**config.mk**
```make
export PLATFORM = ihp-sg13g2
export DESIGN_NAME = sync_frame_capture_flat
export DESIGN_NICKNAME = d
export VERILOG_FILES = /design/src/rtl/frame_cap_pkg.sv /design/src/rtl/sync_frame_capture_if.sv /design/src/rtl/frame_sipo.sv /design/src/rtl/sync_frame_capture.sv /design/src/flat_wrapper.sv
export SDC_FILE = /design/constraint.sdc
export NUM_CORES = 1
export LEC_CHECK = 0
export ABC_AREA = 1
export ABC_CLOCK_PERIOD_IN_PS = 1300
export BUFFER_PORTS_ARGS = -buffer_cell sg13g2_buf_4
export CORE_MARGIN = 20
export CORE_UTILIZATION = 40
export DETAILED_ROUTE_END_ITERATION = 6
export GPL_ROUTABILITY_DRIVEN = 0
export HOLD_SLACK_MARGIN = 0.1
export PLACE_DENSITY_LB_ADDON = 0.1
export SLEW_MARGIN = 20
export SYNTH_ARGS = -nofsm -noshare
export SYNTH_HDL_FRONTEND = slang
export SYNTH_SLANG_ARGS = --single-unit
```
**constraint.sdc**
```tcl
create_clock -name clk -period 1.3 [get_ports clk]
set_input_delay 0 -clock clk [delete_from_list [all_inputs] [get_ports clk]]
set_output_delay 0 -clock clk [all_outputs]
set_load 0.02 [all_outputs]
```
**src/rtl/frame_cap_pkg.sv**
```systemverilog
// Shared types and defaults for the sync frame capture slice.
package frame_cap_pkg;

  typedef enum logic [1:0] {
    HUNT    = 2'd0,
    CAPTURE = 2'd1,
    PARITY  = 2'd2
  } state_t;

  localparam int unsigned DEF_PAYLOAD_W = 8;
  localparam int unsigned DEF_CNT_W     = 8;

  function automatic int unsigned bit_cnt_w(input int unsigned w);
    return $clog2(w + 1);
  endfunction

endpackage

```
**src/rtl/sync_frame_capture_if.sv**
```systemverilog
// Valid/ready output bus of the frame capture stage.
interface sync_frame_capture_if #(
  parameter int unsigned PAYLOAD_W = frame_cap_pkg::DEF_PAYLOAD_W
);
  logic [PAYLOAD_W-1:0] data_out;
  logic                 data_valid;
  logic                 data_ready;
  logic                 par_err;

  modport master (output data_out, output data_valid, output par_err, input data_ready);
  modport slave  (input data_out, input data_valid, input par_err, output data_ready);
endinterface

```
**src/rtl/frame_sipo.sv**
```systemverilog
// Serial-in parallel-out shift register, MSB = first bit shifted in.
module frame_sipo #(
  parameter int unsigned PAYLOAD_W = frame_cap_pkg::DEF_PAYLOAD_W
) (
  input  logic                 clk,
  input  logic                 rst,
  input  logic                 clr,
  input  logic                 en,
  input  logic                 din,
  output logic [PAYLOAD_W-1:0] q,
  output logic [PAYLOAD_W-1:0] q_nxt
);

  // Truncating cast drops the oldest bit and stays valid for PAYLOAD_W=1.
  assign q_nxt = PAYLOAD_W'({q, din});

  always_ff @(posedge clk) begin
    if (rst || clr) q <= '0;
    else if (en)    q <= q_nxt;
  end

endmodule

```
**src/rtl/sync_frame_capture.sv**
```systemverilog
// Captures PAYLOAD_W serial bits after each sync match into a valid/ready register.
// Optional trailing even-parity bit when FRAME_PARITY_CHECK_EN is defined.
module sync_frame_capture
  import frame_cap_pkg::*;
#(
  parameter int unsigned PAYLOAD_W = DEF_PAYLOAD_W,
  parameter int unsigned CNT_W     = DEF_CNT_W
) (
  input  logic                 clk,
  input  logic                 rst,
  input  logic                 din,
  input  logic                 det,
  sync_frame_capture_if.master fif,
  output logic [CNT_W-1:0]     drop_cnt
);

  localparam int unsigned BCW = bit_cnt_w(PAYLOAD_W);

  state_t                 state, state_nxt;
  logic [BCW-1:0]         bit_cnt;
  logic                   last_bit;
  logic                   sr_clr, sr_en;
  logic [PAYLOAD_W-1:0]   sr_q, sr_nxt;
  logic                   frame_done;
  logic [PAYLOAD_W-1:0]   word;
  logic                   load;
`ifdef FRAME_PARITY_CHECK_EN
  logic                   perr;
`endif

  frame_sipo #(.PAYLOAD_W(PAYLOAD_W)) u_sipo (
    .clk   (clk),
    .rst   (rst),
    .clr   (sr_clr),
    .en    (sr_en),
    .din   (din),
    .q     (sr_q),
    .q_nxt (sr_nxt)
  );

  assign last_bit = (bit_cnt == BCW'(PAYLOAD_W - 1));

  always_ff @(posedge clk) begin
    if (rst) state <= HUNT;
    else     state <= state_nxt;
  end

  always_comb begin
    state_nxt  = state;
    sr_clr     = 1'b0;
    sr_en      = 1'b0;
    frame_done = 1'b0;
    word       = sr_nxt;
`ifdef FRAME_PARITY_CHECK_EN
    perr       = 1'b0;
`endif
    case (state)
      HUNT: begin
        sr_clr = 1'b1;
        if (det) state_nxt = CAPTURE;
      end
      CAPTURE: begin
        sr_en = 1'b1;
        if (last_bit) begin
`ifdef FRAME_PARITY_CHECK_EN
          state_nxt = PARITY;
`else
          state_nxt  = HUNT;
          frame_done = 1'b1;
`endif
        end
      end
`ifdef FRAME_PARITY_CHECK_EN
      PARITY: begin
        state_nxt  = HUNT;
        frame_done = 1'b1;
        word       = sr_q;
        perr       = ^{sr_q, din};
      end
`endif
      default: state_nxt = HUNT;
    endcase
  end

  always_ff @(posedge clk) begin
    if (rst || state != CAPTURE) bit_cnt <= '0;
    else                         bit_cnt <= bit_cnt + 1'b1;
  end

  // A completing frame may overwrite a word that is being accepted this cycle.
  assign load = frame_done && (!fif.data_valid || fif.data_ready);

  always_ff @(posedge clk) begin
    if (rst) begin
      fif.data_out   <= '0;
      fif.data_valid <= 1'b0;
    end else if (load) begin
      fif.data_out   <= word;
      fif.data_valid <= 1'b1;
    end else if (fif.data_valid && fif.data_ready) begin
      fif.data_valid <= 1'b0;
    end
  end

`ifdef FRAME_PARITY_CHECK_EN
  always_ff @(posedge clk) begin
    if (rst)       fif.par_err <= 1'b0;
    else if (load) fif.par_err <= perr;
  end
`else
  assign fif.par_err = 1'b0;
`endif

  always_ff @(posedge clk) begin
    if (rst)                                         drop_cnt <= '0;
    else if (frame_done && !load && drop_cnt != '1)  drop_cnt <= drop_cnt + 1'b1;
  end

endmodule

```
**src/flat_wrapper.sv**
```systemverilog
// flat-port wrapper written by rule: the top's interface ports become plain ports
module sync_frame_capture_flat import frame_cap_pkg::*;
#(
  parameter int unsigned PAYLOAD_W = DEF_PAYLOAD_W,
  parameter int unsigned CNT_W     = DEF_CNT_W
)
  (clk, rst, din, det, drop_cnt, fif_data_out, fif_data_valid, fif_par_err, fif_data_ready);
  sync_frame_capture_if #(.PAYLOAD_W(PAYLOAD_W)) fif_i ();
  input  logic clk;
  input  logic rst;
  input  logic din;
  input  logic det;
  output logic [CNT_W-1:0] drop_cnt;
  output wire logic [$bits(fif_i.data_out)-1:0] fif_data_out;
  output wire logic [$bits(fif_i.data_valid)-1:0] fif_data_valid;
  output wire logic [$bits(fif_i.par_err)-1:0] fif_par_err;
  input wire logic [$bits(fif_i.data_ready)-1:0] fif_data_ready;
  assign fif_data_out = fif_i.data_out;
  assign fif_data_valid = fif_i.data_valid;
  assign fif_par_err = fif_i.par_err;
  assign fif_i.data_ready = fif_data_ready;
  sync_frame_capture #(.PAYLOAD_W(PAYLOAD_W), .CNT_W(CNT_W)) u_core (.clk(clk), .rst(rst), .din(din), .det(det), .fif(fif_i), .drop_cnt(drop_cnt));
endmodule
```
==> results of run 1 <==
[layout by cell type (no fill, tap or decap), drive strengths merged]
cell,instances
a21oi,16
nor4,1
nor2b,8
dlygate4sd3,4
nand3,12
xor2,1
nand4,1
tiehi,29
dfrbpq,29
tielo,1
o21ai,10
inv,21
nor3,4
nand2,12
buf,37
xnor2,4
nand3b,1
nor2,11
[metal layers]
metal	part of all wire	global-route usage	wire length [um]
Metal2	0.53	0.106	1980
Metal3	0.44	0.0670	1660
Metal4	0.026	0	96
Metal5	0	0	0
[state kept, by name, indices dropped and copies added, names as in the netlist]
name,cells
u_core.u_sipo.q,7
u_core.drop_cnt,8
u_core.bit_cnt,4
u_core.fif.data_out,8
u_core.fif.data_valid,1
u_core.state,1
[layout make-up]
cell class | count | area (um^2)
repair buffers | 32 | 435
flip-flops and latches | 29 | 1420
clock buffers | 9 | 131
fillers | 304 | 2390
inverters | 18 | 99.8
clock inverters | 3 | 16.3
multi-input cells | 81 | 775
tie cells | 30 | 218
[metrics by stage]
step	power (uW)	std cells	util	hold slack (ns)	instance area, um^2
2_1_floorplan	1250	162	-	0.0527	2550
3_3_place_gp	1260	185	0.523	0.158	2870
3_5_place_dp	1260	185	0.523	0.161	2870
4_1_cts	1750	201	0.562	0.277	3080
5_1_grt	1800	202	0.565	0.284	3100
6_report	1730	202	0.565	0.275	3100
[path summary, 6_finish.rpt]
check	from	end	slack, ns	cells after the start
max	u_core.drop_cnt[0]	u_core.drop_cnt[1]	0.15	7
min	u_core.u_sipo.q[3]	u_core.u_sipo.q[4]	0.27	1
max reg2reg	u_core.drop_cnt[0]	u_core.drop_cnt[1]	0.15	7
min reg2reg	u_core.u_sipo.q[3]	u_core.u_sipo.q[4]	0.27	1
[cells by family after synthesis]
logic type / synth area share
other cells: 0.00620
xor+xnor: 0.0310
buf+inv: 0.0565
compound gates: 0.101
simple gates: 0.199
flops: 0.607
[power by group]
part           total, uW  internal [uW]  switching (uW)
sequential          1210           1210            2.66
clock                470            259             211
combinational       44.2           17.6            26.6
total               1730           1490             240
[repair_timing]
| item | CTS | global route |
|---|---|---|
| endpoints found under the hold margin | 9 | 0 |
| setup endpoints to repair | 0 | 3 |
| setup buffers | 0 | 1 |
| hold buffers | 4 | 0 |
==> run metrics, run 1 <==
vias in the first global route=between 1k and 1.5k; share of the synthesized area in the top cell type=0.607; drt wl/cell=18.5 um; fraction of layout cells with a size suffix above 1=0.208; tap cells=0; Worst Hold Class=reg2reg; CTS tree=built; Worst-path clk slew=0.04 ns; Seq cells post-synth=29; Overflow after GRT=0; initial antenna violation count=0; final setup violation count=0; CORE AREA=between 5000 and 6000 um^2; largest area contributor in the netlist=dfrbpq_1; DIE AREA=about 14000 um^2; clk sinks=29; die width=117 um; Vias/cell=5.02; antenna cells=0; top-count cell post-synth=dfrbpq_1; Slew headroom=0.893; Vias=1015; Remaining DRCs=0; CP Cell Sequence=nand3_1, nor3_2, nand3_1, nand2_2, nand2_2, nor2_1, nor2_1; CP bufs+invs=0; CP endpoint kind=flip-flop; delay-heaviest family, CP=simple AND/OR/NAND/NOR gates; post-route minimum period=between 1 and 1.5 ns; worst endpoint required time=1.40 ns; syn_area_per_cell=17.5 um^2; final WL=3.74 mm; IO Port Bufs=21; power per cell area=~560 nW/um^2; 1st-iter DRT viols=38; Core Rows=19; Ports=23; most frequent cells after synthesis=29 x dfrbpq_1, 17 x inv_1, 16 x a21oi_1; final setup skew=0.00381 ns; Worst Path Arrival=1.25 ns; RSZ-0062 raised after global routing=no; CP max stage cell=dfrbpq_1; predominant post-synthesis flop cell=dfrbpq_1; Final TNS setup=0 ns; number of detailed-route iterations in the first pass=4; Clock Latency Late Sink=0.21 ns; first-pass GRT wire length=6.22 mm; max-fanout violation count=0; Yosys cell types=22; max-slew violations=0; critical path class=reg2reg; synth warn=1; Mapped Cells=134; hpwl dp=2.90 mm; setup slack after layout=0.146 ns; Tightest Pin Transition=0.269 ns; Mapped Area=2340 um^2; clock root buffer=buf_4; Die Ht=117 um; ANT nets after route=0; Leakage Power=approximately 0.16 uW; synth top area cells=dfrbpq_1 61%, a21oi_1 6.2%, nand3_1 4.6%; sequential area share after synthesis=0.607; H-tree depth=3; Place WS=0.107 ns; nets@finish=206; Worst IR Drop VDD=3120 uV; Clock Path Buffers=2; GRT Resource Usage Total=0.0419; Crit Path Max Fanout=6; Tcrit/Tclk final=0.888; outcome=completed; Area Overhead vs Synth=32.1%; maxcap violations=0; Fin. Hold Viols=0; total CTS buffers=9; startpoint types=flip-flop; Initial Util=0.427; Max Fclk=866 MHz; largest net degree at the start of global routing=9; post_cts resized=0; slowest stage delay, CP=0.24 ns
No activity file was read; power rests on OpenSTA's default activity.
==> inputs of run 2 (changes only) <==
Settings changed: ABC_CLOCK_PERIOD_IN_PS 1300 to 1200, TNS_END_PERCENT set to 1.
Clock period 1.3 ns to 1.2 ns, I/O delays scaled along.
==> run metrics, run 2 (same netlist as run 1, synthesis figures left out) <==
outcome=completed; largest net degree at the start of global routing=9 (unchanged); Core Rows=19 (unchanged); Fin. Hold Viols=0 (unchanged); Leakage Power=0.162 uW (-1.2%); routed length on Metal2=2.18 mm (+10%); max-slew violations=0 (unchanged); Vias/cell=4.84 (-3.7%); Tcrit/Tclk final=0.942 (+0.0539); number of detailed-route iterations in the first pass=4 (unchanged); switching share of total power=0.141 (+0.00228); worst endpoint required time=1.30 ns (-0.10 ns); drt wl/cell=18.7 um (+0.81%); die width=117 um (unchanged); power per cell area=597 nW/um^2 (+6.9%); Max Fclk=885 MHz (+2.1%); initial antenna violation count=0 (unchanged); cell area after layout=3140 um^2 (+1.6%); Clock Path Buffers=2 (unchanged); combinational fraction of design power=0.026 (about the same); tap cells=0 (unchanged); Hold WS=0.276 ns (+0.00181 ns); CORE AREA=5480 um^2 (unchanged); placed cell areas=2880 um^2 (+0.57%); Ports=23 (unchanged); Int Power=1610 uW (+8.3%); 1st-iter DRT viols=41 (+7.9%); Worst Path Arrival=1.23 ns (-0.02 ns); maxcap violations=0 (unchanged); Place WS=0.0404 ns (-0.0669 ns); CP max stage cell=dfrbpq_1; WP depth=7 (unchanged); Overflow after GRT=0 (unchanged); total CTS buffers=9 (unchanged); clock power share=0.274 (+0.002); Tightest Pin Transition=0.186 ns (-0.0825 ns); final WL=3.90 mm (+4.3%); critical path class=reg2reg; leading cell type in the layout, fill and taps excluded=buf_4; final core utilization=0.574 (+0.00894); CP endpoint kind=flip-flop; ANT nets after route=0 (unchanged); Largest regs=u_core.drop_cnt: 8 flops, u_core.fif.data_out: 8 flops, u_core.u_sipo.q: 7 flops; Hold Path Stages=1 (unchanged); delay-heaviest family, CP=simple AND/OR/NAND/NOR gates; final setup violation count=0 (unchanged); hpwl dp=2.94 mm (+1.2%); first-pass GRT wire length=6.47 mm (+4.1%); Worst Hold Class=reg2reg; Tot Pwr=1880 uW (+8.6%); DR WL Metal3=1.69 mm (+2.1%); fillers=299 (-1.6%); Die Ht=117 um (unchanged); GRT Resource Usage Total=0.0441 (+0.00223); post-route minimum period=1.13 ns (-0.0241 ns); Sequential Power Share=0.701 (about the same); slowest stage delay, CP=0.22 ns (-0.02 ns); CP Cell Sequence=nand3_1, nor3_2, buf_1, buf_1, xor2_1, nand3_1, a21oi_1; Worst-path clk slew=0.04 ns (about the same); DIE AREA=13600 um^2 (unchanged); H-tree depth=3 (unchanged); nets@finish=213 (+3.4%); clk sinks=29 (unchanged); max-fanout violation count=0 (unchanged); Remaining DRCs=0 (unchanged); Crit Path Max Fanout=4 (-2); DR WL Metal4=23 um (-76%); P_sw=265 uW (+10%); CTS tree=built; worst reg2reg path depth=7 (unchanged); IO Port Bufs=21 (unchanged); most frequent cells in the layout=31 x buf_4, 29 x tiehi, 28 x dfrbpq_1; clock root buffer=buf_4; setup slack after layout=0.0698 ns (-0.0759 ns); Vias=1011 (-0.39%); Initial Util=0.427 (unchanged); Slew headroom=0.926 (+0.0329); fraction of layout cells with a size suffix above 1=0.211 (+0.00261); final setup skew=0.00284 ns (-0.000969 ns); Worst IR Drop VDD=3660 uV (+17%); CP bufs+invs=2 (+2); antenna cells=0 (unchanged); startpoint types=flip-flop; vias in the first global route=1043 (+0.77%); Area Overhead vs Synth=34.2%; Clock Latency Late Sink=0.22 ns (about the same); Top Metal Used=Metal4
## run 2: changes by cell type in the layout (fill, tap and decap cells not counted)
cell      delta
buf_1        +6
buf_2        +2
buf_4        -1
dfrbpq_1     -1
dfrbpq_2     +1
## run 2: what timing repair did
action                                  CTS  global route
endpoints found under the setup margin    0             6
setup buffers                             0             6
resized for setup                         0             2
hold endpoints to repair                  9             0
hold buffers                              4             0
## run 2: worst reg2reg max path, stage delays in order, from the launching register on
cell,delay [ns]
dfrbpq_1,0.22
nand3_1,0.17
nor3_2,0.15
buf_1,0.11
buf_1,0.08
xor2_1,0.11
nand3_1,0.09
a21oi_1,0.08
## run 2: metrics by stage
stage / std cells / TNS, ns
3_3_place_gp: 187 / 0
4_1_cts: 203 / 0
3_5_place_dp: 187 / 0
6_report: 209 / 0
5_1_grt: 209 / -0.0152
2_1_floorplan: 162 / 0
## run 2: final timing paths
check | slack (ns) | start | endpoint
setup / recovery | 0.07 | u_core.drop_cnt[2] | u_core.drop_cnt[5]
hold / removal | 0.28 | u_core.u_sipo.q[3] | u_core.u_sipo.q[4]
setup reg to reg | 0.07 | u_core.drop_cnt[2] | u_core.drop_cnt[5]
hold reg to reg | 0.28 | u_core.u_sipo.q[3] | u_core.u_sipo.q[4]
## run 2: layer usage
| layer | vias to the layer above | GRT usage |
|---|---|---|
| Metal2 | 427 | 0.117 |
| Metal4 | 0 | 0 |
| Metal5 | - | 0 |
| Metal1 | 578 | - |
| Metal3 | 6 | 0.0665 |
## run 2: power groups by stage
stage / clock, uW / combinational [uW] / sequential, uW
2_1_floorplan: 0 / 25.5 / 1330
4_1_cts: 529 / 46.7 / 1320
5_1_grt: 572 / 55.2 / 1310
3_5_place_dp: 0 / 38.4 / 1330
3_3_place_gp: 0 / 38.3 / 1330
6_report: 514 / 48.0 / 1320
## run 2: cell type report
| type | count | area [um^2] | area share |
|---|---|---|---|
| tie | 30 | 218 | 0.0692 |
| multi-input combinational | 81 | 775 | 0.246 |
| timing repair buffer | 39 | 483 | 0.153 |
| inverter | 18 | 99.8 | 0.0317 |
| clock inverter | 3 | 16.3 | 0.00519 |
| sequential | 29 | 1420 | 0.452 |
| clock buffer | 9 | 131 | 0.0415 |
